$ cat src/rtl/wb_simcard_pkg.sv
// Register map and CTRL bit positions for the SIM card record buffer.
package wb_simcard_pkg;

    localparam int ADDR_CTRL   = 'h00;
    localparam int ADDR_STATUS = 'h01;
    localparam int ADDR_COUNT  = 'h02;
    localparam int DATA_BASE   = 'h40;

    localparam int CTRL_START = 0;
    localparam int CTRL_CLEAR = 1;
    localparam int CTRL_IE    = 2;

    typedef enum logic [1:0] {
        SEL_CTRL,
        SEL_STATUS,
        SEL_COUNT,
        SEL_NONE
    } reg_sel_e;

endpackage

$ cat src/rtl/simcard_sync_edge.sv
// Multi-flop synchronizer for a slow asynchronous level, followed by a one-clock
// rising-edge pulse.
module simcard_sync_edge #(
    parameter int STAGES = 2
) (
    input  logic clk,
    input  logic rst_n,
    input  logic async_i,
    output logic pulse_o
);

    logic [STAGES-1:0] sync_q;
    logic              prev_q;

    always_ff @(posedge clk or negedge rst_n) begin
        if (!rst_n) begin
            sync_q <= '0;
            prev_q <= 1'b0;
        end else begin
            sync_q <= {sync_q[STAGES-2:0], async_i};
            prev_q <= sync_q[STAGES-1];
        end
    end

    assign pulse_o = sync_q[STAGES-1] & ~prev_q;

endmodule

$ cat src/rtl/wb_simcard_buffer.sv
// Wishbone classic slave that enables the SIM card reader core, buffers the bytes
// it produces and reports session completion.
module wb_simcard_buffer
    import wb_simcard_pkg::*;
#(
    parameter int DEPTH       = 64,
    parameter int AW          = 7,
    parameter int SYNC_STAGES = 2
) (
    input  logic          CLK_FPGA,
    input  logic          RST,
    input  logic          wb_cyc_i,
    input  logic          wb_stb_i,
    input  logic          wb_we_i,
    input  logic [AW-1:0] wb_adr_i,
    input  logic [7:0]    wb_dat_i,
    output logic [7:0]    wb_dat_o,
    output logic          wb_ack_o,
    input  logic          sim_dato_valido,
    input  logic [7:0]    sim_salida,
    input  logic          sim_hecho,
    output logic          sim_habilitar,
    output logic          irq
);

    localparam int PW = $clog2(DEPTH);
    localparam int CW = PW + 1;

    logic          cap_pulse;
    logic          hecho_pulse;

    logic [PW-1:0] wr_ptr_q, wr_ptr_d;
    logic [CW-1:0] count_q,  count_d;
    logic          done_q,   done_d;
    logic          ovf_q,    ovf_d;
    logic          ie_q,     ie_d;
    logic          run_q,    run_d;
    logic          ack_q;
    logic [7:0]    dat_q;
    logic [7:0]    mem_q [DEPTH];

    logic          req;
    logic          wr_ctrl;
    logic          do_clear;
    logic          do_start;
    logic          cap_ok;
    logic          full;
    logic          mem_we;
    reg_sel_e      reg_sel;
    logic [7:0]    count8;
    logic [7:0]    rd_data;
    logic          unused_wdat;

    simcard_sync_edge #(.STAGES(SYNC_STAGES)) u_sync_valido (
        .clk     (CLK_FPGA),
        .rst_n   (RST),
        .async_i (sim_dato_valido),
        .pulse_o (cap_pulse)
    );

    simcard_sync_edge #(.STAGES(SYNC_STAGES)) u_sync_hecho (
        .clk     (CLK_FPGA),
        .rst_n   (RST),
        .async_i (sim_hecho),
        .pulse_o (hecho_pulse)
    );

    always_comb begin
        reg_sel = SEL_NONE;
        if (!wb_adr_i[AW-1]) begin
            if (wb_adr_i[AW-2:0] == (AW-1)'(ADDR_CTRL))   reg_sel = SEL_CTRL;
            if (wb_adr_i[AW-2:0] == (AW-1)'(ADDR_STATUS)) reg_sel = SEL_STATUS;
            if (wb_adr_i[AW-2:0] == (AW-1)'(ADDR_COUNT))  reg_sel = SEL_COUNT;
        end
    end

    assign req         = wb_cyc_i & wb_stb_i & ~ack_q;
    assign wr_ctrl     = req & wb_we_i & (reg_sel == SEL_CTRL);
    assign do_clear    = wr_ctrl & wb_dat_i[CTRL_CLEAR];
    assign do_start    = wr_ctrl & wb_dat_i[CTRL_START];
    assign unused_wdat = ^wb_dat_i[7:3];

    // A CLEAR on the same clock as a capture discards the byte.
    assign cap_ok = cap_pulse & run_q & ~do_clear;
    assign full   = (count_q == CW'(DEPTH));
    assign mem_we = cap_ok & ~full;

    always_comb begin
        wr_ptr_d = wr_ptr_q;
        count_d  = count_q;
        done_d   = done_q;
        ovf_d    = ovf_q;
        ie_d     = ie_q;
        run_d    = run_q;

        if (cap_ok) begin
            if (full) begin
                ovf_d = 1'b1;
            end else begin
                wr_ptr_d = wr_ptr_q + 1'b1;
                count_d  = count_q + 1'b1;
            end
        end

        // The byte captured on a done edge is kept; only run is dropped.
        if (hecho_pulse && run_q) begin
            done_d = 1'b1;
            run_d  = 1'b0;
        end

        if (wr_ctrl) begin
            ie_d = wb_dat_i[CTRL_IE];
            if (do_clear) begin
                wr_ptr_d = '0;
                count_d  = '0;
                done_d   = 1'b0;
                ovf_d    = 1'b0;
                run_d    = 1'b0;
            end
            if (do_start && (!run_q || do_clear)) begin
                run_d = 1'b1;
            end
        end
    end

    assign count8 = 8'(count_q);

    always_comb begin
        rd_data = 8'h00;
        if (wb_adr_i[AW-1]) begin
            rd_data = mem_q[wb_adr_i[PW-1:0]];
        end else begin
            case (reg_sel)
                SEL_CTRL:   rd_data = {5'b0, ie_q, 1'b0, run_q};
                SEL_STATUS: rd_data = {done_q, ovf_q, count8[5:0]};
                SEL_COUNT:  rd_data = count8;
                default:    rd_data = 8'h00;
            endcase
        end
    end

    always_ff @(posedge CLK_FPGA or negedge RST) begin
        if (!RST) begin
            wr_ptr_q <= '0;
            count_q  <= '0;
            done_q   <= 1'b0;
            ovf_q    <= 1'b0;
            ie_q     <= 1'b0;
            run_q    <= 1'b0;
            ack_q    <= 1'b0;
            dat_q    <= 8'h00;
        end else begin
            wr_ptr_q <= wr_ptr_d;
            count_q  <= count_d;
            done_q   <= done_d;
            ovf_q    <= ovf_d;
            ie_q     <= ie_d;
            run_q    <= run_d;
            ack_q    <= req;
            dat_q    <= req ? rd_data : 8'h00;
        end
    end

    always_ff @(posedge CLK_FPGA) begin
        if (mem_we) begin
            mem_q[wr_ptr_q] <= sim_salida;
        end
    end

    assign wb_ack_o      = ack_q;
    assign wb_dat_o      = dat_q;
    assign sim_habilitar = run_q;
    assign irq           = done_q & ie_q;

endmodule
$ cat config.mk
export PLATFORM = asap7
export DESIGN_NAME = wb_simcard_buffer
export DESIGN_NICKNAME = d
export VERILOG_FILES = /design/src/rtl/wb_simcard_pkg.sv /design/src/rtl/simcard_sync_edge.sv /design/src/rtl/wb_simcard_buffer.sv
export SDC_FILE = /design/constraint.sdc
export NUM_CORES = 1
export LEC_CHECK = 0
export ABC_AREA = 1
export BUFFER_PORTS_ARGS = -buffer_cell BUFx4_ASAP7_75t_R
export CELL_PAD_IN_SITES_DETAIL_PLACEMENT = 0
export CELL_PAD_IN_SITES_GLOBAL_PLACEMENT = 1
export CORE_ASPECT_RATIO = 0.6
export CORE_MARGIN = 1
export CORE_UTILIZATION = 30
export CORNER = TC
export DETAILED_ROUTE_END_ITERATION = 10
export PLACE_DENSITY_LB_ADDON = 0.1
export REMOVE_ABC_BUFFERS = 1
export SYNTH_ARGS = -nofsm -noshare
export SYNTH_HDL_FRONTEND = slang
export SYNTH_HIERARCHICAL = 1
export SYNTH_MINIMUM_KEEP_SIZE = 0
export SYNTH_SLANG_ARGS = --single-unit
$ cat constraint.sdc
# times in ps, capacitances in fF
create_clock -name CLK_FPGA -period 500 [get_ports CLK_FPGA]
set_input_delay 100 -clock CLK_FPGA [delete_from_list [all_inputs] [get_ports CLK_FPGA]]
set_output_delay 100 -clock CLK_FPGA [all_outputs]
set_load 0.5 [all_outputs]
# Word level (Yosys, flattened, before mapping)
# Memory sizes are Yosys's and may differ from the RTL's.
# Cells that the tools add are included.
[op_classes]
addsub = 2
multipliers = 0
n_div = 0
magnitude_cmp = 0
n_eq_ne = 5
shifts = 0
n_mux = 28
bitwise = 17
reduce_logical = 6
[op_table]
columns = ["cell", "n"]
rows = [
  ["$mux W7", 4],
  ["$mux W6", 4],
  ["$pmux W8 S3", 1],
  ["$mux W8", 2],
  ["$mux W1", 13],
  ["$and A1 B1 Y1", 12],
  ["$mux W2", 4],
  ["$add A7 B1 Y7 const B", 1],
  ["$eq A7 B7 Y1 const B", 1],
  ["$add A6 B1 Y6 const B", 1],
  ["$eq A6 B1 Y1 const B", 1],
  ["$eq A6 B2 Y1 const B", 1],
  ["$logic_not A6 Y1", 1],
  ["$not A1 Y1", 5],
  ["$eq A2 B1 Y1 const B", 1],
  ["$eq A2 B2 Y1 const B", 1],
  ["$logic_and A1 B1 Y1", 2],
  ["$logic_not A2 Y1", 1],
  ["$logic_not A1 Y1", 1],
  ["$logic_or A1 B1 Y1", 1],
]
[word_totals]
ff_bits = 32
latch_bits = 0
ramBits = 512
mem_bits_ro = 0
out_inout_bits = 11
wordCells = 71
n_memories = 1
[memory_table]
columns = ["memory", "words", "width", "read_ports", "rd_clocked_by_memory_dff", "wr", "line", "rtl"]
rows = [
  ["mem_q", 64, 8, 1, 0, 1, "wb_simcard_buffer.sv:40", "logic [7:0] mem_q [DEPTH];"],
]

# Longest topological paths before layout
# Gate-level depths: netlist of run 1.
[logic_depth]
depth_word = 13
depth_mapped = 14
ltp_nobuf = 10

# Hierarchy
# The synthesis of run 1 kept the hierarchy.
[by_module_without_submodules]
columns = ["mod", "instances", "cells_each", "area_per_inst_um2"]
rows = [
  ["wb_simcard_buffer", 1, 4032, 524.865],
  ["simcard_sync_edge", 2, 8, 1.487],
]

# Least setup slack after synthesis of run 1
# OpenSTA, ideal clock, no wires.
[synth_timing]
kind = "in2reg"
from = "in wb_adr_i[5]"
to = "mem mem_q[35][1]"
arrival_ps = 400.5
t_required_ps = 479.4
slack_ps = 78.9
stages = 13
n_path_buf = 4
path_cell_list = "BUFx12f -> INVx2 -> AND3x4 -> AND3x4 -> NAND2x2 -> OAI21x1 -> BUFx6f -> NOR2x2 -> BUFx12f -> NAND2x2 -> BUFx6f -> OAI21x1 -> NAND2x2"
[synth_via]
elab_chain_cells = 13
[synth_lines]
columns = ["element", "line", "rtl"]
rows = [
  ["start: declaration", "wb_simcard_buffer.sv:15", "input logic [AW-1:0] wb_adr_i,"],
  ["$logic_not A6 Y1", "wb_simcard_buffer.sv:71", "if (wb_adr_i[AW-2:0] == (AW-1)'(ADDR_CTRL)) reg_sel = SEL_CTRL;"],
  ["$mux W2", "wb_simcard_buffer.sv:71", ""],
  ["$mux W2", "wb_simcard_buffer.sv:72", "if (wb_adr_i[AW-2:0] == (AW-1)'(ADDR_STATUS)) reg_sel = SEL_STATUS;"],
  ["$mux W2 (*)", "wb_simcard_buffer.sv:73", "if (wb_adr_i[AW-2:0] == (AW-1)'(ADDR_COUNT)) reg_sel = SEL_COUNT;"],
  ["$mux W2 (*)", "wb_simcard_buffer.sv:70", "if (!wb_adr_i[AW-1]) begin"],
  ["$logic_not A2 Y1 (*)", "wb_simcard_buffer.sv:78", "assign wr_ctrl = req & wb_we_i & (reg_sel == SEL_CTRL);"],
  ["$and A1 B1 Y1 (*)", "wb_simcard_buffer.sv:78", ""],
  ["$and A1 B1 Y1 (*)", "wb_simcard_buffer.sv:79", "assign do_clear = wr_ctrl & wb_dat_i[CTRL_CLEAR];"],
  ["$not A1 Y1 (*)", "wb_simcard_buffer.sv:84", "assign cap_ok = cap_pulse & run_q & ~do_clear;"],
  ["$and A1 B1 Y1 (*)", "wb_simcard_buffer.sv:84", ""],
  ["$and A1 B1 Y1 (*)", "wb_simcard_buffer.sv:86", "assign mem_we = cap_ok & ~full;"],
  ["$mux W1 (*)", "wb_simcard_buffer.sv:165", "if (mem_we) begin"],
  ["$mux W1 (implied by the code) (*)", "wb_simcard_buffer.sv:166", "mem_q[wr_ptr_q] <= sim_salida;"],
  ["end: declaration", "wb_simcard_buffer.sv:40", ""],
]
# Every way passes the cells marked *; elsewhere a longest branch is shown, timed or not.

# Worst setup path after layout of run 1
[layout_timing]
from = "reg ack_q, in the netlist wb_ack_o"
to = "mem mem_q[42][1]"
[layout_via]
elab_chain_cells = 10
[layout_lines]
columns = ["element", "line", "rtl"]
rows = [
  ["start: declaration", "wb_simcard_buffer.sv:38", "logic ack_q;"],
  ["start signal: assignment", "wb_simcard_buffer.sv:159", "ack_q <= req;"],
  ["$not A1 Y1", "wb_simcard_buffer.sv:77", "assign req = wb_cyc_i & wb_stb_i & ~ack_q;"],
  ["$and A1 B1 Y1", "wb_simcard_buffer.sv:77", ""],
  ["via req", "wb_simcard_buffer.sv:42", "logic req;"],
  ["$and A1 B1 Y1 (2 in a row)", "wb_simcard_buffer.sv:78", ""],
  ["$and A1 B1 Y1", "wb_simcard_buffer.sv:79", ""],
  ["$not A1 Y1", "wb_simcard_buffer.sv:84", ""],
  ["$and A1 B1 Y1", "wb_simcard_buffer.sv:84", ""],
  ["$and A1 B1 Y1", "wb_simcard_buffer.sv:86", ""],
  ["$mux W1", "wb_simcard_buffer.sv:165", ""],
  ["$mux W1 (implied by the code)", "wb_simcard_buffer.sv:166", ""],
]
# The timed path passes the listed nets, and every way through them passes these cells.

==> results of run 1 <==
## through the flow
step / util (%) / power, mW / instances / hold WS (ps)
floorplan: - / 2.74 / 3708 / 46.6
global placement: 30.4 / 3.21 / 4319 / 47.4
detailed placement: 30.4 / 3.21 / 4319 / 47.8
CTS: 31.3 / 4.37 / 4373 / 2.51
global route: 31.3 / 4.47 / 4373 / 7.13
finish: 31.3 / 4.33 / 4373 / 16.3
## where the power goes
| part | internal, mW | switching (mW) | leakage [nW] |
|---|---|---|---|
| clock | 0.673 | 0.503 | 24.6 |
| sequential | 1.58 | 0.0991 | 118 |
| combinational | 0.380 | 1.09 | 324 |
## Yosys cell counts (2+ instances only)
cell	count
AND2x2	70
AND3x1	22
AND3x4	2
AND4x1	2
AO21x1	174
AOI211x1	43
AOI21x1	110
AOI22x1	3
BUFx12f	21
BUFx2	205
BUFx3	97
BUFx4	3
BUFx5	4
BUFx6f	38
DFFASRHQNx1	32
DFFHQNx1	512
INVx1	562
INVx2	7
NAND2x1	377
NAND2x2	244
NAND3x1	496
NOR2x1	232
NOR2x2	4
NOR3x1	4
NOR3x2	5
OA21x2	24
OAI21x1	717
OAI22x1	10
OR3x1	18
TIEHIx1	3
XOR2x2	4
## worst min path at each step
stage                                       from                           endpoint  slack [ps]  cells after the start
3_5_place_dp   u_sync_valido/sync_q[0]$_DFF_PN0_  u_sync_valido/sync_q[1]$_DFF_PN0_          48                      1
3_3_place_gp    u_sync_hecho/sync_q[0]$_DFF_PN0_   u_sync_hecho/sync_q[1]$_DFF_PN0_          47                      1
5_1_grt                          sim_dato_valido  u_sync_valido/sync_q[0]$_DFF_PN0_           7                      1
6_report                         sim_dato_valido  u_sync_valido/sync_q[0]$_DFF_PN0_          16                      1
2_1_floorplan   u_sync_hecho/sync_q[0]$_DFF_PN0_   u_sync_hecho/sync_q[1]$_DFF_PN0_          47                      1
4_1_cts                                sim_hecho   u_sync_hecho/sync_q[0]$_DFF_PN0_           3                      1
## flip-flops by register name, summed over array words and instances (netlist names)
signal,count
wb_dat_o,8
mem_q,512
sim_habilitar,1
u_sync_hecho/sync_q,2
ovf_q,1
u_sync_valido/prev_q,1
count_q,7
wb_ack_o,1
u_sync_valido/sync_q,2
done_q,1
wr_ptr_q,6
u_sync_hecho/prev_q,1
ie_q,1
## final cells by class
| class | instances | area, µm² |
|---|---|---|
| sequential | 544 | 161 |
| tie | 32 | 1.40 |
| inverter | 569 | 25.4 |
| clock inverter | 6 | 0.481 |
| tap | 362 | 10.6 |
| multi-input combinational | 2563 | 306 |
| timing repair buffer | 249 | 28.2 |
| fill | 8169 | 1200 |
| clock buffer | 48 | 15.2 |
## layer usage
layer / part of all wire (%) / up-vias / routed length (µm) / global-route usage, %
M1: - / 12761 / - / -
M6: 0 / 0 / 0 / 0
M2: 52 / 20223 / 8180 / 27.7
M5: 0.93 / 2 / 147 / 0.636
M4: 4.5 / 76 / 714 / 1.46
M7: 0 / - / 0 / 0
M3: 43 / 1106 / 6710 / 17.0
## logic make-up (layout without fill, tap and decap cells)
group,count (synthesis),in the layout,share of synthesized area [%]
flip-flops,544,544,30.6
other,3,32,0.0249
AND/OR/NAND/NOR,1478,1478,34.4
buffers and inverters,938,872,11.4
XOR/XNOR,4,4,0.122
AO/OA/AOI/OAI,1081,1081,23.4
==> metrics.md, run 1 <==
| Metric | Value |
|---|---|
| Slew Viols, Final | `0` |
| Async S/R FF share, synth | `5.88%` |
| Num CTS Buffers | `31` |
| Flops & latches, synth | `544` |
| Worst R2R Setup Slack | `72 ps` |
| GRT Resource Usage Total | `9.58%` |
| Post-Synthesis Cells | `4,048` |
| TritonCTS Sinks | `544` |
| Setup TNS | `0 ps` |
| Hold Path Class | `input pin to flop` |
| Resize count post-CTS | `0` |
| Post-Place Worst Slack | `6.08 ps` |
| Crit-path cells | `NAND3x2 > INVx1 > AND2x2 > NAND2x2 > OAI21x1 > NOR2x2 > NAND2x2 > BUFx10 > OAI21x1 > NAND2x2` |
| Dpl cell area | `533 µm²` |
| FF-to-FF path depth | `10` |
| Worst-case headroom to the max-slew limit | `12.4%` |
| Share of layout cells above drive strength 1 | `16.8%` |
| Setup CP Type | `flop to flop` |
| Slowest Stage Delay on Critical Path | `84 ps` |
| Peak VDD IR | `0.00622 V` |
| Setup crit end | `mem_q[42][1]$_DFFE_PP_` |
| # DRC | `0` |
| Unique masters post-synth | `34` |
| CTS tree | `built` |
| Routed via count | `34,168` |
| RSZ-0062 raised after global routing | `false` |
| Worst-Skew Late Latency | `96 ps` |
| Total power divided by cell area | `7890 nW/µm²` |
| GRT overflow | `0` |
| # nets final | `4,020` |
| WP depth | `10` |
| Die footprint | `1940 µm²` |
| Worst flop-to-flop path endpoint | `mem_q[42][1]$_DFFE_PP_` |
| Critical Path Most Common Cell | `NAND2x2` |
| DRT Wirelength | `15,700 µm` |
| Area delta synth->final | `3.93%` |
| Highest-count cells in the layout ignoring fill and taps | `717 x OAI21x1, 552 x INVx1, 512 x DFFHQNx1, 496 x NAND3x1, 377 x NAND2x1` |
| Fmax | `2340 MHz` |
| Detailed Place HPWL | `9650 µm` |
| Worst path bufs/invs | `2` |
| Cell Area, Synth | `528 µm²` |
| Final worst slack | `72.2 ps` |
| Number of I/O port buffers | `35` |
| Setup crit end kind | `flop` |
| Final period util | `85.6%` |
| Post-route ant nets | `0` |
| Max-cap viol count | `0` |
| FP Rows | `120` |
| Final Cell Area | `549 µm²` |
| Antenna diode count | `0` |
| DRT iter0 DRCs | `350` |
| Die height | `34.5 µm` |
| Finish-stage setup viols | `0` |
| Vias in the first global route | `29,742` |
| Post-Syn Area per Cell | `0.130 µm²` |
| # H-tree levels | `1` |
| RD Place Congestion | `0.554` |
| Die X | `56.2 µm` |
| Post-CTS Setup Bufs | `0` |
| Synth warnings | `34` |
| Top Ports | `41` |
| CTS max path bufs | `3` |
| Sequential-to-total area share from yosys stat | `30.6%` |
| Crit path DAT | `512 ps` |
| Clock slew at reported path FFs | `18 ps` |
| Core Area | `1750 µm²` |
| WP data required | `584 ps` |
| Vias/cell | `7.81` |
| First-pass GRT wire length | `21,900 µm` |
| CP Max Fanout | `39` |
| Synth area leader | `DFFHQNx1` |
| CP max stage cell | `DFFASRHQNx1` |
| Avg WL per Cell | `3.60 µm` |
| Ranking of synthesized cells by area | `DFFHQNx1 28%, OAI21x1 16%, NAND3x1 15%, NAND2x2 6.7%, NAND2x1 6.2%` |
| Share of the synthesized area in the top cell type | `28.3%` |
| Minimum clock period | `428 ps` |
| Worst clock skew | `11.4 ps` |
| Startpoint Class | `flop` |
| Pin count of the biggest net entering global routing | `90` |
| Setup crit start | `wb_ack_o$_DFF_PN0_` |
| Outcome | `completed` |
| Actual slew at the worst max-slew pin | `280 ps` |
| Initial Util | `30.1%` |
| Main synth FF type | `DFFHQNx1` |
| P_leak | `466 nW` |
| Final hold vios | `0` |
| Reg2reg start | `wb_ack_o$_DFF_PN0_` |
| Most common cell after layout, fill and taps aside | `OAI21x1` |
| Largest delay contributor family on the critical path | `simple AND/OR/NAND/NOR gates` |
| Clock Tree Root | `BUFx16f` |
| Hold_buf cts | `0` |
| First-pass iteration count of the detailed router | `4` |
(Power assumes the default switching activity.)
==> inputs of run 2 (changes only) <==
--- a/config.mk
+++ b/config.mk
@@ -14,10 +14,8 @@
 export CORE_UTILIZATION = 30
 export CORNER = TC
 export DETAILED_ROUTE_END_ITERATION = 10
-export PLACE_DENSITY_LB_ADDON = 0.1
+export PLACE_DENSITY = 0.54
 export REMOVE_ABC_BUFFERS = 1
 export SYNTH_ARGS = -nofsm -noshare
 export SYNTH_HDL_FRONTEND = slang
-export SYNTH_HIERARCHICAL = 1
-export SYNTH_MINIMUM_KEEP_SIZE = 0
 export SYNTH_SLANG_ARGS = --single-unit
==> constraint.sdc (replaced) <==
# times in ps, capacitances in fF
create_clock -name CLK_FPGA -period 555 [get_ports CLK_FPGA]
set_input_delay 111 -clock CLK_FPGA [delete_from_list [all_inputs] [get_ports CLK_FPGA]]
set_output_delay 111 -clock CLK_FPGA [all_outputs]
set_load 0.5 [all_outputs]
==> run 2 against run 1 <==
  * Global-route usage decreased by 0.63 points
  * Sequential power down 7%
  * Setup slack gained 40 ps
  * Synthesized area is 4.1% lower
  * Via count shrank 0.65%
  * Power fell by 8.6%
  * Die area fell by 3.9%
  * Register-to-register slack better by 65 ps
==> metrics.md, run 2 <==
| Metric | Value |
|---|---|
| Reg2reg start | `sim_habilitar$_DFF_PN0_ (was wb_ack_o$_DFF_PN0_)` |
| Largest delay contributor family on the critical path | `buffers and inverters (was simple AND/OR/NAND/NOR gates)` |
| Minimum clock period | `442 ps` |
| Top Ports | `41 (unchanged)` |
| CTS tree | `built (unchanged)` |
| Sequential-to-total area share from yosys stat | `31.9% (was 30.6%)` |
| CP Max Fanout | `64 (was 39)` |
| Post-Syn Area per Cell | `0.126 µm² (was 0.130 µm²)` |
| Total power draw | `3.95 mW (was 4.33 mW)` |
| Area of the multi-input gates | `293 µm² (was 306 µm²)` |
| Ranking of synthesized cells by area | `DFFHQNx1 29%, OAI21x1 18%, NAND3x1 16%, NAND2x1 11%, INVx1 4.9% (was DFFHQNx1 28%, OAI21x1 16%, NAND3x1 15%, NAND2x2 6.7%, NAND2x1 6.2%)` |
| Total power divided by cell area | `7460 nW/µm² (was 7890 nW/µm²)` |
| Cell Area, Synth | `506 µm² (was 528 µm²)` |
| Worst-case headroom to the max-slew limit | `20.6% (was 12.4%)` |
| Die height | `33.8 µm (was 34.5 µm)` |
| Grt M3 use | `15.9% (was 17.0%)` |
| Worst clock skew | `10.9 ps (was 11.4 ps)` |
| Outcome | `completed (unchanged)` |
| Routed via count | `33,947 (was 34,168)` |
| First-pass GRT wire length | `20,100 µm (was 21,900 µm)` |
| CP max stage cell | `BUFx3 (was DFFASRHQNx1)` |
| Unique masters post-synth | `33 (was 34)` |
| Setup crit end kind | `flop (unchanged)` |
| Final period util | `79.7%` |
| Critical Path Most Common Cell | `NAND2x2 (unchanged)` |
| RD Place Congestion | `0.553 (was 0.554)` |
| Clock Tree Root | `BUFx16f (unchanged)` |
| FP Rows | `117 (was 120)` |
| # H-tree levels | `1 (unchanged)` |
| Async S/R FF share, synth | `5.88% (unchanged)` |
| Post-route ant nets | `0 (unchanged)` |
| Synth warnings | `1 (was 34)` |
| DRT iter0 DRCs | `398 (was 350)` |
| Hold_sp | `sim_hecho (was sim_dato_valido)` |
| FF-to-FF path depth | `8 (was 10)` |
| Largest register FFs | `512 (unchanged)` |
| Hold_buf cts | `0 (unchanged)` |
| Vias in the first global route | `29,064 (was 29,742)` |
| Resize count post-CTS | `0 (unchanged)` |
| GRT Resource Usage Total | `8.95% (was 9.58%)` |
| Pin count of the biggest net entering global routing | `92 (was 90)` |
| Crit-path cells | `BUFx10 > INVx4 > NAND2x2 > NOR2x2 > NAND2x2 > OAI21x1 > BUFx3 > NOR3x1 > BUFx24 > NAND3x1 > NAND2x1 (was NAND3x2 > INVx1 > AND2x2 > NAND2x2 > OAI21x1 > NOR2x2 > NAND2x2 > BUFx10 > OAI21x1 > NAND2x2)` |
| Flops & latches, synth | `544 (unchanged)` |
| Slowest Stage Delay on Critical Path | `51 ps (was 84 ps)` |
| Core Area | `1670 µm² (was 1750 µm²)` |
| M4 Usage GRT | `1.63% (was 1.46%)` |
| Crit path DAT | `524 ps (was 512 ps)` |
| Finish-stage setup viols | `0 (unchanged)` |
| Actual slew at the worst max-slew pin | `254 ps (was 280 ps)` |
| Highest-count cells in the layout ignoring fill and taps | `762 x OAI21x1, 626 x NAND2x1, 561 x INVx1, 512 x NAND3x1, 512 x DFFHQNx1 (was 717 x OAI21x1, 552 x INVx1, 512 x DFFHQNx1, 496 x NAND3x1, 377 x NAND2x1)` |
| Initial Util | `30.3% (was 30.1%)` |
| Die X | `55.0 µm (was 56.2 µm)` |
| Final hold vios | `0 (unchanged)` |
| Setup crit start | `wb_adr_i[0] (was wb_ack_o$_DFF_PN0_)` |
| Detailed Place HPWL | `8440 µm (was 9650 µm)` |
| Share of layout cells above drive strength 1 | `8.83% (was 16.8%)` |
| Hold path cells | `1 (unchanged)` |
| # DRC | `0 (unchanged)` |
| Max-cap viol count | `0 (unchanged)` |
| Die footprint | `1860 µm² (was 1940 µm²)` |
| GR peak layer | `M2 (unchanged)` |
| Synth area leader | `DFFHQNx1 (unchanged)` |
| First-pass iteration count of the detailed router | `6 (was 4)` |
| Worst hold margin | `24.4 ps (was 16.3 ps)` |
| P_leak | `431 nW (was 466 nW)` |
| Most common cell after layout, fill and taps aside | `OAI21x1 (unchanged)` |
| Slew Viols, Final | `0 (unchanged)` |
| Fmax | `2260 MHz` |
| DRT Wirelength | `14,200 µm (was 15,700 µm)` |
| Clock slew at reported path FFs | `19 ps (was 18 ps)` |
| Vias/cell | `7.90 (was 7.81)` |
| WHS Endpoint | `u_sync_hecho.sync_q[0]$_DFF_PN0_ (was u_sync_valido/sync_q[0]$_DFF_PN0_)` |
| Worst-Skew Late Latency | `93 ps (was 96 ps)` |
| RSZ-0062 raised after global routing | `false (unchanged)` |
| Main synth FF type | `DFFHQNx1 (unchanged)` |
| Num CTS Buffers | `30 (was 31)` |
| Hold Path Class | `input pin to flop (unchanged)` |
| Startpoint Class | `input pin (was flop)` |
| Antenna diode count | `0 (unchanged)` |
| TritonCTS Sinks | `544 (unchanged)` |
| Fillers | `7,808 (was 8,169)` |
| Most flop-heavy register | `mem_q (unchanged)` |
| CTS max path bufs | `3 (unchanged)` |
| Setup CP Type | `input pin to flop (was flop to flop)` |
| Post-CTS Setup Bufs | `0 (unchanged)` |
| M2 Resource Use GR | `25.6% (was 27.7%)` |
| Worst R2R Setup Slack | `137 ps (was 72 ps)` |
| Worst path bufs/invs | `4 (was 2)` |
| Peak VDD IR | `0.00877 V (was 0.00622 V)` |
| # nets final | `3,950 (was 4,020)` |
| Share of the synthesized area in the top cell type | `29.5% (was 28.3%)` |
| GRT overflow | `0 (unchanged)` |
| Avg WL per Cell | `3.31 µm (was 3.60 µm)` |
| Worst flop-to-flop path endpoint | `mem_q[9][7]$_DFFE_PP_ (was mem_q[42][1]$_DFFE_PP_)` |
| WP data required | `636 ps (was 584 ps)` |
| Post-synth top cells | `762 x OAI21x1, 626 x NAND2x1, 573 x INVx1 (was 717 x OAI21x1, 562 x INVx1, 512 x DFFHQNx1)` |
| Count leader, synth | `OAI21x1 (unchanged)` |
| Post-Synthesis Cells | `4,024 (was 4,048)` |
| Number of I/O port buffers | `35 (unchanged)` |
| Area delta synth->final | `4.66% (was 3.93%)` |
| Register Area | `161 µm² (unchanged)` |
-- run 2: cell types whose count changed in the layout (fill, tap and decap cells not counted), sizes merged, moves of 16 or more --
cell    before  now
NAND3      497  513
OR3         18    2
AOI211      43   59
AO21       174  138
BUF        297  243
OAI21      717  762
OA21        24    3
-- run 2: cells by family (layout without fill, tap and decap cells) --
logic type	Yosys count	count (layout)	synth area share, %
simple gates	1468	1468	33.1
compound gates	1073	1073	24.6
buf+inv	937	824	10.4
flops	544	544	31.9
other cells	1	32	0.00864
xor+xnor	1	1	0.0317
-- run 2: worst max-delay path by stage --
stage	end	slack (ps)	cells after the start
after floorplan	mem_q[11][0]$_DFFE_PP_	-707	8
after global placement	mem_q[21][4]$_DFFE_PP_	48	13
after detailed placement	mem_q[21][4]$_DFFE_PP_	47	12
after CTS	mem_q[11][7]$_DFFE_PP_	139	8
after global routing	mem_q[28][3]$_DFFE_PP_	108	11
final	mem_q[30][3]$_DFFE_PP_	113	11
-- run 2: power by group --
part / switching [mW] / internal, mW / total [mW]
Clock: 0.447 / 0.619 / 1.07
Combinational: 0.997 / 0.330 / 1.33
Sequential: 0.0935 / 1.47 / 1.56
Total: 1.54 / 2.42 / 3.95
-- run 2: cell type report --
class | instances | share of cell area [%]
Multi-Input combinational cell | 2542 | 55.2
Sequential cell | 544 | 30.5
Inverter | 575 | 4.85
Timing Repair Buffer | 195 | 4.24
Clock buffer | 48 | 2.93
Tap cell | 353 | 1.94
Tie cell | 32 | 0.264
Clock inverter | 6 | 0.129
-- run 2: metal layers --
| metal | routed length, µm | share of wire (%) |
|---|---|---|
| M2 | 7180 | 51 |
| M3 | 6080 | 43 |
| M4 | 804 | 5.7 |
| M5 | 132 | 0.93 |
| M6 | 0 | 0 |
| M7 | 0 | 0 |
-- run 2: per-stage QoR --
step           worst slack (ps)  TNS [ps]  instance area (µm²)  std cells  util [%]
6_report                    113         0                  530       4295      31.7
3_5_place_dp               46.6         0                  514       4241      30.7
5_1_grt                     108         0                  530       4295      31.7
4_1_cts                     139         0                  530       4295      31.7
2_1_floorplan              -707   -343460                  481       3693         -
3_3_place_gp               48.1         0                  514       4241      30.7
==> inputs of run 3 (changes only) <==
==> constraint.sdc (replaced) <==
# times in ps, capacitances in fF
create_clock -name CLK_FPGA -period 460 [get_ports CLK_FPGA]
set_input_delay 92 -clock CLK_FPGA [delete_from_list [all_inputs] [get_ports CLK_FPGA]]
set_output_delay 92 -clock CLK_FPGA [all_outputs]
set_load 0.5 [all_outputs]
==> run 3 against run 2 <==
  * Non-clock buffer count up 67
  * First-iteration DRC count increased by 15%
  * Highest routed layer unchanged
  * Routed wire length increased by 1.0%
  * Clock-buffer cell count fell by 1
  * Cell area rose by 1.5%
  * Clock power increased by 19%
  * Critical path depth is 1 lower
  * Die area stayed put
  * Sequential share of layout area decreased by 0.46 points
  * Register-to-register slack worse by 74 ps
  * Worst hold slack worse by 4.0 ps
  * Setup slack got worse by 50 ps
==> metrics.md, run 3 (synthesis gave the netlist of run 2 again) <==
| Metric | Value |
|---|---|
| # DRC | `0 (unchanged)` |
| Crit-path cells | `NAND3x2 > INVx1 > AND2x2 > NAND2x2 > OAI21x1 > BUFx3 > NOR3x2 > BUFx24 > NAND3x1 > NAND2x1 (was BUFx10 > INVx4 > NAND2x2 > NOR2x2 > NAND2x2 > OAI21x1 > BUFx3 > NOR3x1 > BUFx24 > NAND3x1 > NAND2x1)` |
| Peak VDD IR | `0.00838 V (was 0.00877 V)` |
| Detailed Place HPWL | `8880 µm (was 8440 µm)` |
| Vias in the first global route | `29,298 (was 29,064)` |
| Worst clock skew | `11.2 ps (was 10.9 ps)` |
| Startpoint Class | `flop (was input pin)` |
| Resize count post-CTS | `0 (unchanged)` |
| Die height | `33.8 µm (unchanged)` |
| Register Area | `161 µm² (unchanged)` |
| Setup CP Type | `flop to flop (was input pin to flop)` |
| RD Place Congestion | `0.547 (was 0.553)` |
| Crit path DAT | `474 ps (was 524 ps)` |
| Clock slew at reported path FFs | `18 ps (was 19 ps)` |
| First-pass GRT wire length | `20,200 µm (was 20,100 µm)` |
| Die X | `55.0 µm (unchanged)` |
| # H-tree levels | `1 (unchanged)` |
| TritonCTS Sinks | `544 (unchanged)` |
| DRT Wirelength | `14,300 µm (was 14,200 µm)` |
| Highest-count cells in the layout ignoring fill and taps | `762 x OAI21x1, 626 x NAND2x1, 561 x INVx1, 512 x NAND3x1, 512 x DFFHQNx1 (unchanged)` |
| Pin count of the biggest net entering global routing | `87 (was 92)` |
| Slew Viols, Final | `0 (unchanged)` |
| FP Rows | `117 (unchanged)` |
| Routed via count | `34,396 (was 33,947)` |
| Area delta synth->final | `6.28% (was 4.66%)` |
| Hold Path Class | `input pin to async pin (was input pin to flop)` |
| Final hold vios | `0 (unchanged)` |
| DRT iter0 DRCs | `456 (was 398)` |
| Most common cell after layout, fill and taps aside | `OAI21x1 (unchanged)` |
| Post-CTS Setup Bufs | `0 (unchanged)` |
| P_leak | `447 nW (was 431 nW)` |
| Outcome | `completed (unchanged)` |
| Largest delay contributor family on the critical path | `simple AND/OR/NAND/NOR gates (was buffers and inverters)` |
| Total power draw | `4.79 mW (was 3.95 mW)` |
| Hold_buf cts | `3 (was 0)` |
| Core Area | `1670 µm² (unchanged)` |
| Post-route ant nets | `0 (unchanged)` |
| Setup TNS | `0 ps (unchanged)` |
| Max-cap viol count | `0 (unchanged)` |
| Final period util | `86.4%` |
| RSZ-0062 raised after global routing | `false (unchanged)` |
| Fmax | `2520 MHz` |
| Number of I/O port buffers | `35 (unchanged)` |
| GRT overflow | `0 (unchanged)` |
| Initial Util | `30.3% (unchanged)` |
| CP Max Fanout | `26 (was 64)` |
| Worst-case headroom to the max-slew limit | `16.9% (was 20.6%)` |
| Antenna diode count | `0 (unchanged)` |
| Worst-Skew Late Latency | `94 ps (was 93 ps)` |
| Num CTS Buffers | `30 (unchanged)` |
| # nets final | `4,017 (was 3,950)` |
| GRT Resource Usage Total | `9.04% (was 8.95%)` |
| Vias/cell | `7.88 (was 7.90)` |
| Top Ports | `41 (unchanged)` |
| Share of layout cells above drive strength 1 | `10.4% (was 8.83%)` |
| Total power divided by cell area | `8900 nW/µm² (was 7460 nW/µm²)` |
| Actual slew at the worst max-slew pin | `266 ps (was 254 ps)` |
| WP data required | `537 ps (was 636 ps)` |
| Clock Tree Root | `BUFx16f (unchanged)` |
| Slowest Stage Delay on Critical Path | `73 ps (was 51 ps)` |
| Avg WL per Cell | `3.29 µm (was 3.31 µm)` |
| First-pass iteration count of the detailed router | `4 (was 6)` |
| Die footprint | `1860 µm² (unchanged)` |
| CTS max path bufs | `3 (unchanged)` |
| Most flop-heavy register | `mem_q (unchanged)` |
| Setup crit end kind | `flop (unchanged)` |
| Fillers | `7,705 (was 7,808)` |
| Area of the multi-input gates | `293 µm² (unchanged)` |
| CP max stage cell | `DFFASRHQNx1 (was BUFx3)` |
| Minimum clock period | `397 ps` |
| Worst path bufs/invs | `3 (was 4)` |
| Largest register FFs | `512 (unchanged)` |
| CTS tree | `built (unchanged)` |
| Finish-stage setup viols | `0 (unchanged)` |
-- run 3: cell count changes in the layout (fill, tap and decap cells not counted), moves of 2 or more --
cell / change
BUFx6f: +44
BUFx2: +7
BUFx3: +19
BUFx4f: -5
INVx3: +2
-- run 3: per-stage QoR --
step / std cells / hold slack [ps] / setup WS, ps / util [%] / cell area [µm²]
global placement: 4304 / 47.8 / 12.9 / 31.2 / 522
detailed placement: 4304 / 46.9 / 11.3 / 31.2 / 522
global route: 4364 / 14.0 / 45.3 / 32.2 / 538
floorplan: 3693 / 46.6 / -783 / - / 481
CTS: 4363 / 10.1 / 70.7 / 32.1 / 538
finish: 4364 / 20.3 / 62.7 / 32.2 / 538
-- run 3: worst register-to-register path, stage delays in order (launching register included) --
cell         delay (ps)
DFFASRHQNx1          73
NAND3x2              24
INVx1                13
AND2x2               29
NAND2x2              22
OAI21x1              18
BUFx3                50
NOR3x2               57
BUFx24               52
NAND3x1              28
NAND2x1              16
-- run 3: report_power, final --
part           switching (mW)  leakage, nW  internal (mW)  total [mW]
clock                   0.545         24.5          0.725        1.27
sequential              0.114          118           1.77        1.88
combinational            1.21          305          0.423        1.63
total                    1.87          447           2.92        4.79
-- run 3: cell type report --
cell class | instances | area share [%]
Sequential cell | 544 | 30.0
Clock buffer | 47 | 2.79
Inverter | 575 | 4.77
Tie cell | 32 | 0.260
Timing Repair Buffer | 262 | 5.80
Multi-Input combinational cell | 2542 | 54.3
Tap cell | 353 | 1.91
Clock inverter | 9 | 0.125
-- run 3: per-layer routing --
layer	GRT usage (%)	part of all wire [%]	vias to the layer above	wire, µm
M3	15.9	42	1222	6060
M2	26.6	52	20372	7430
M5	0.571	0.86	0	124
M4	1.22	5.1	69	737
M7	0	0	-	0
M1	-	-	12733	-
M6	0	0	0	0
-- run 3: worst paths after layout --
path	slack (ps)	startpoint	cells after the start	endpoint
worst max-delay path	63	wb_ack_o$_DFF_PN0_	10	mem_q[45][7]$_DFFE_PP_
worst min-delay path	20	RST	2	u_sync_valido.sync_q[0]$_DFF_PN0_
worst max register to register	63	wb_ack_o$_DFF_PN0_	10	mem_q[45][7]$_DFFE_PP_
worst min register to register	46	u_sync_hecho.sync_q[0]$_DFF_PN0_	1	u_sync_hecho.sync_q[1]$_DFF_PN0_
max in group asynchronous	390	RST	2	wb_dat_o[2]$_DFF_PN0_
min in group CLK_FPGA	23	sim_dato_valido	2	u_sync_valido.sync_q[0]$_DFF_PN0_
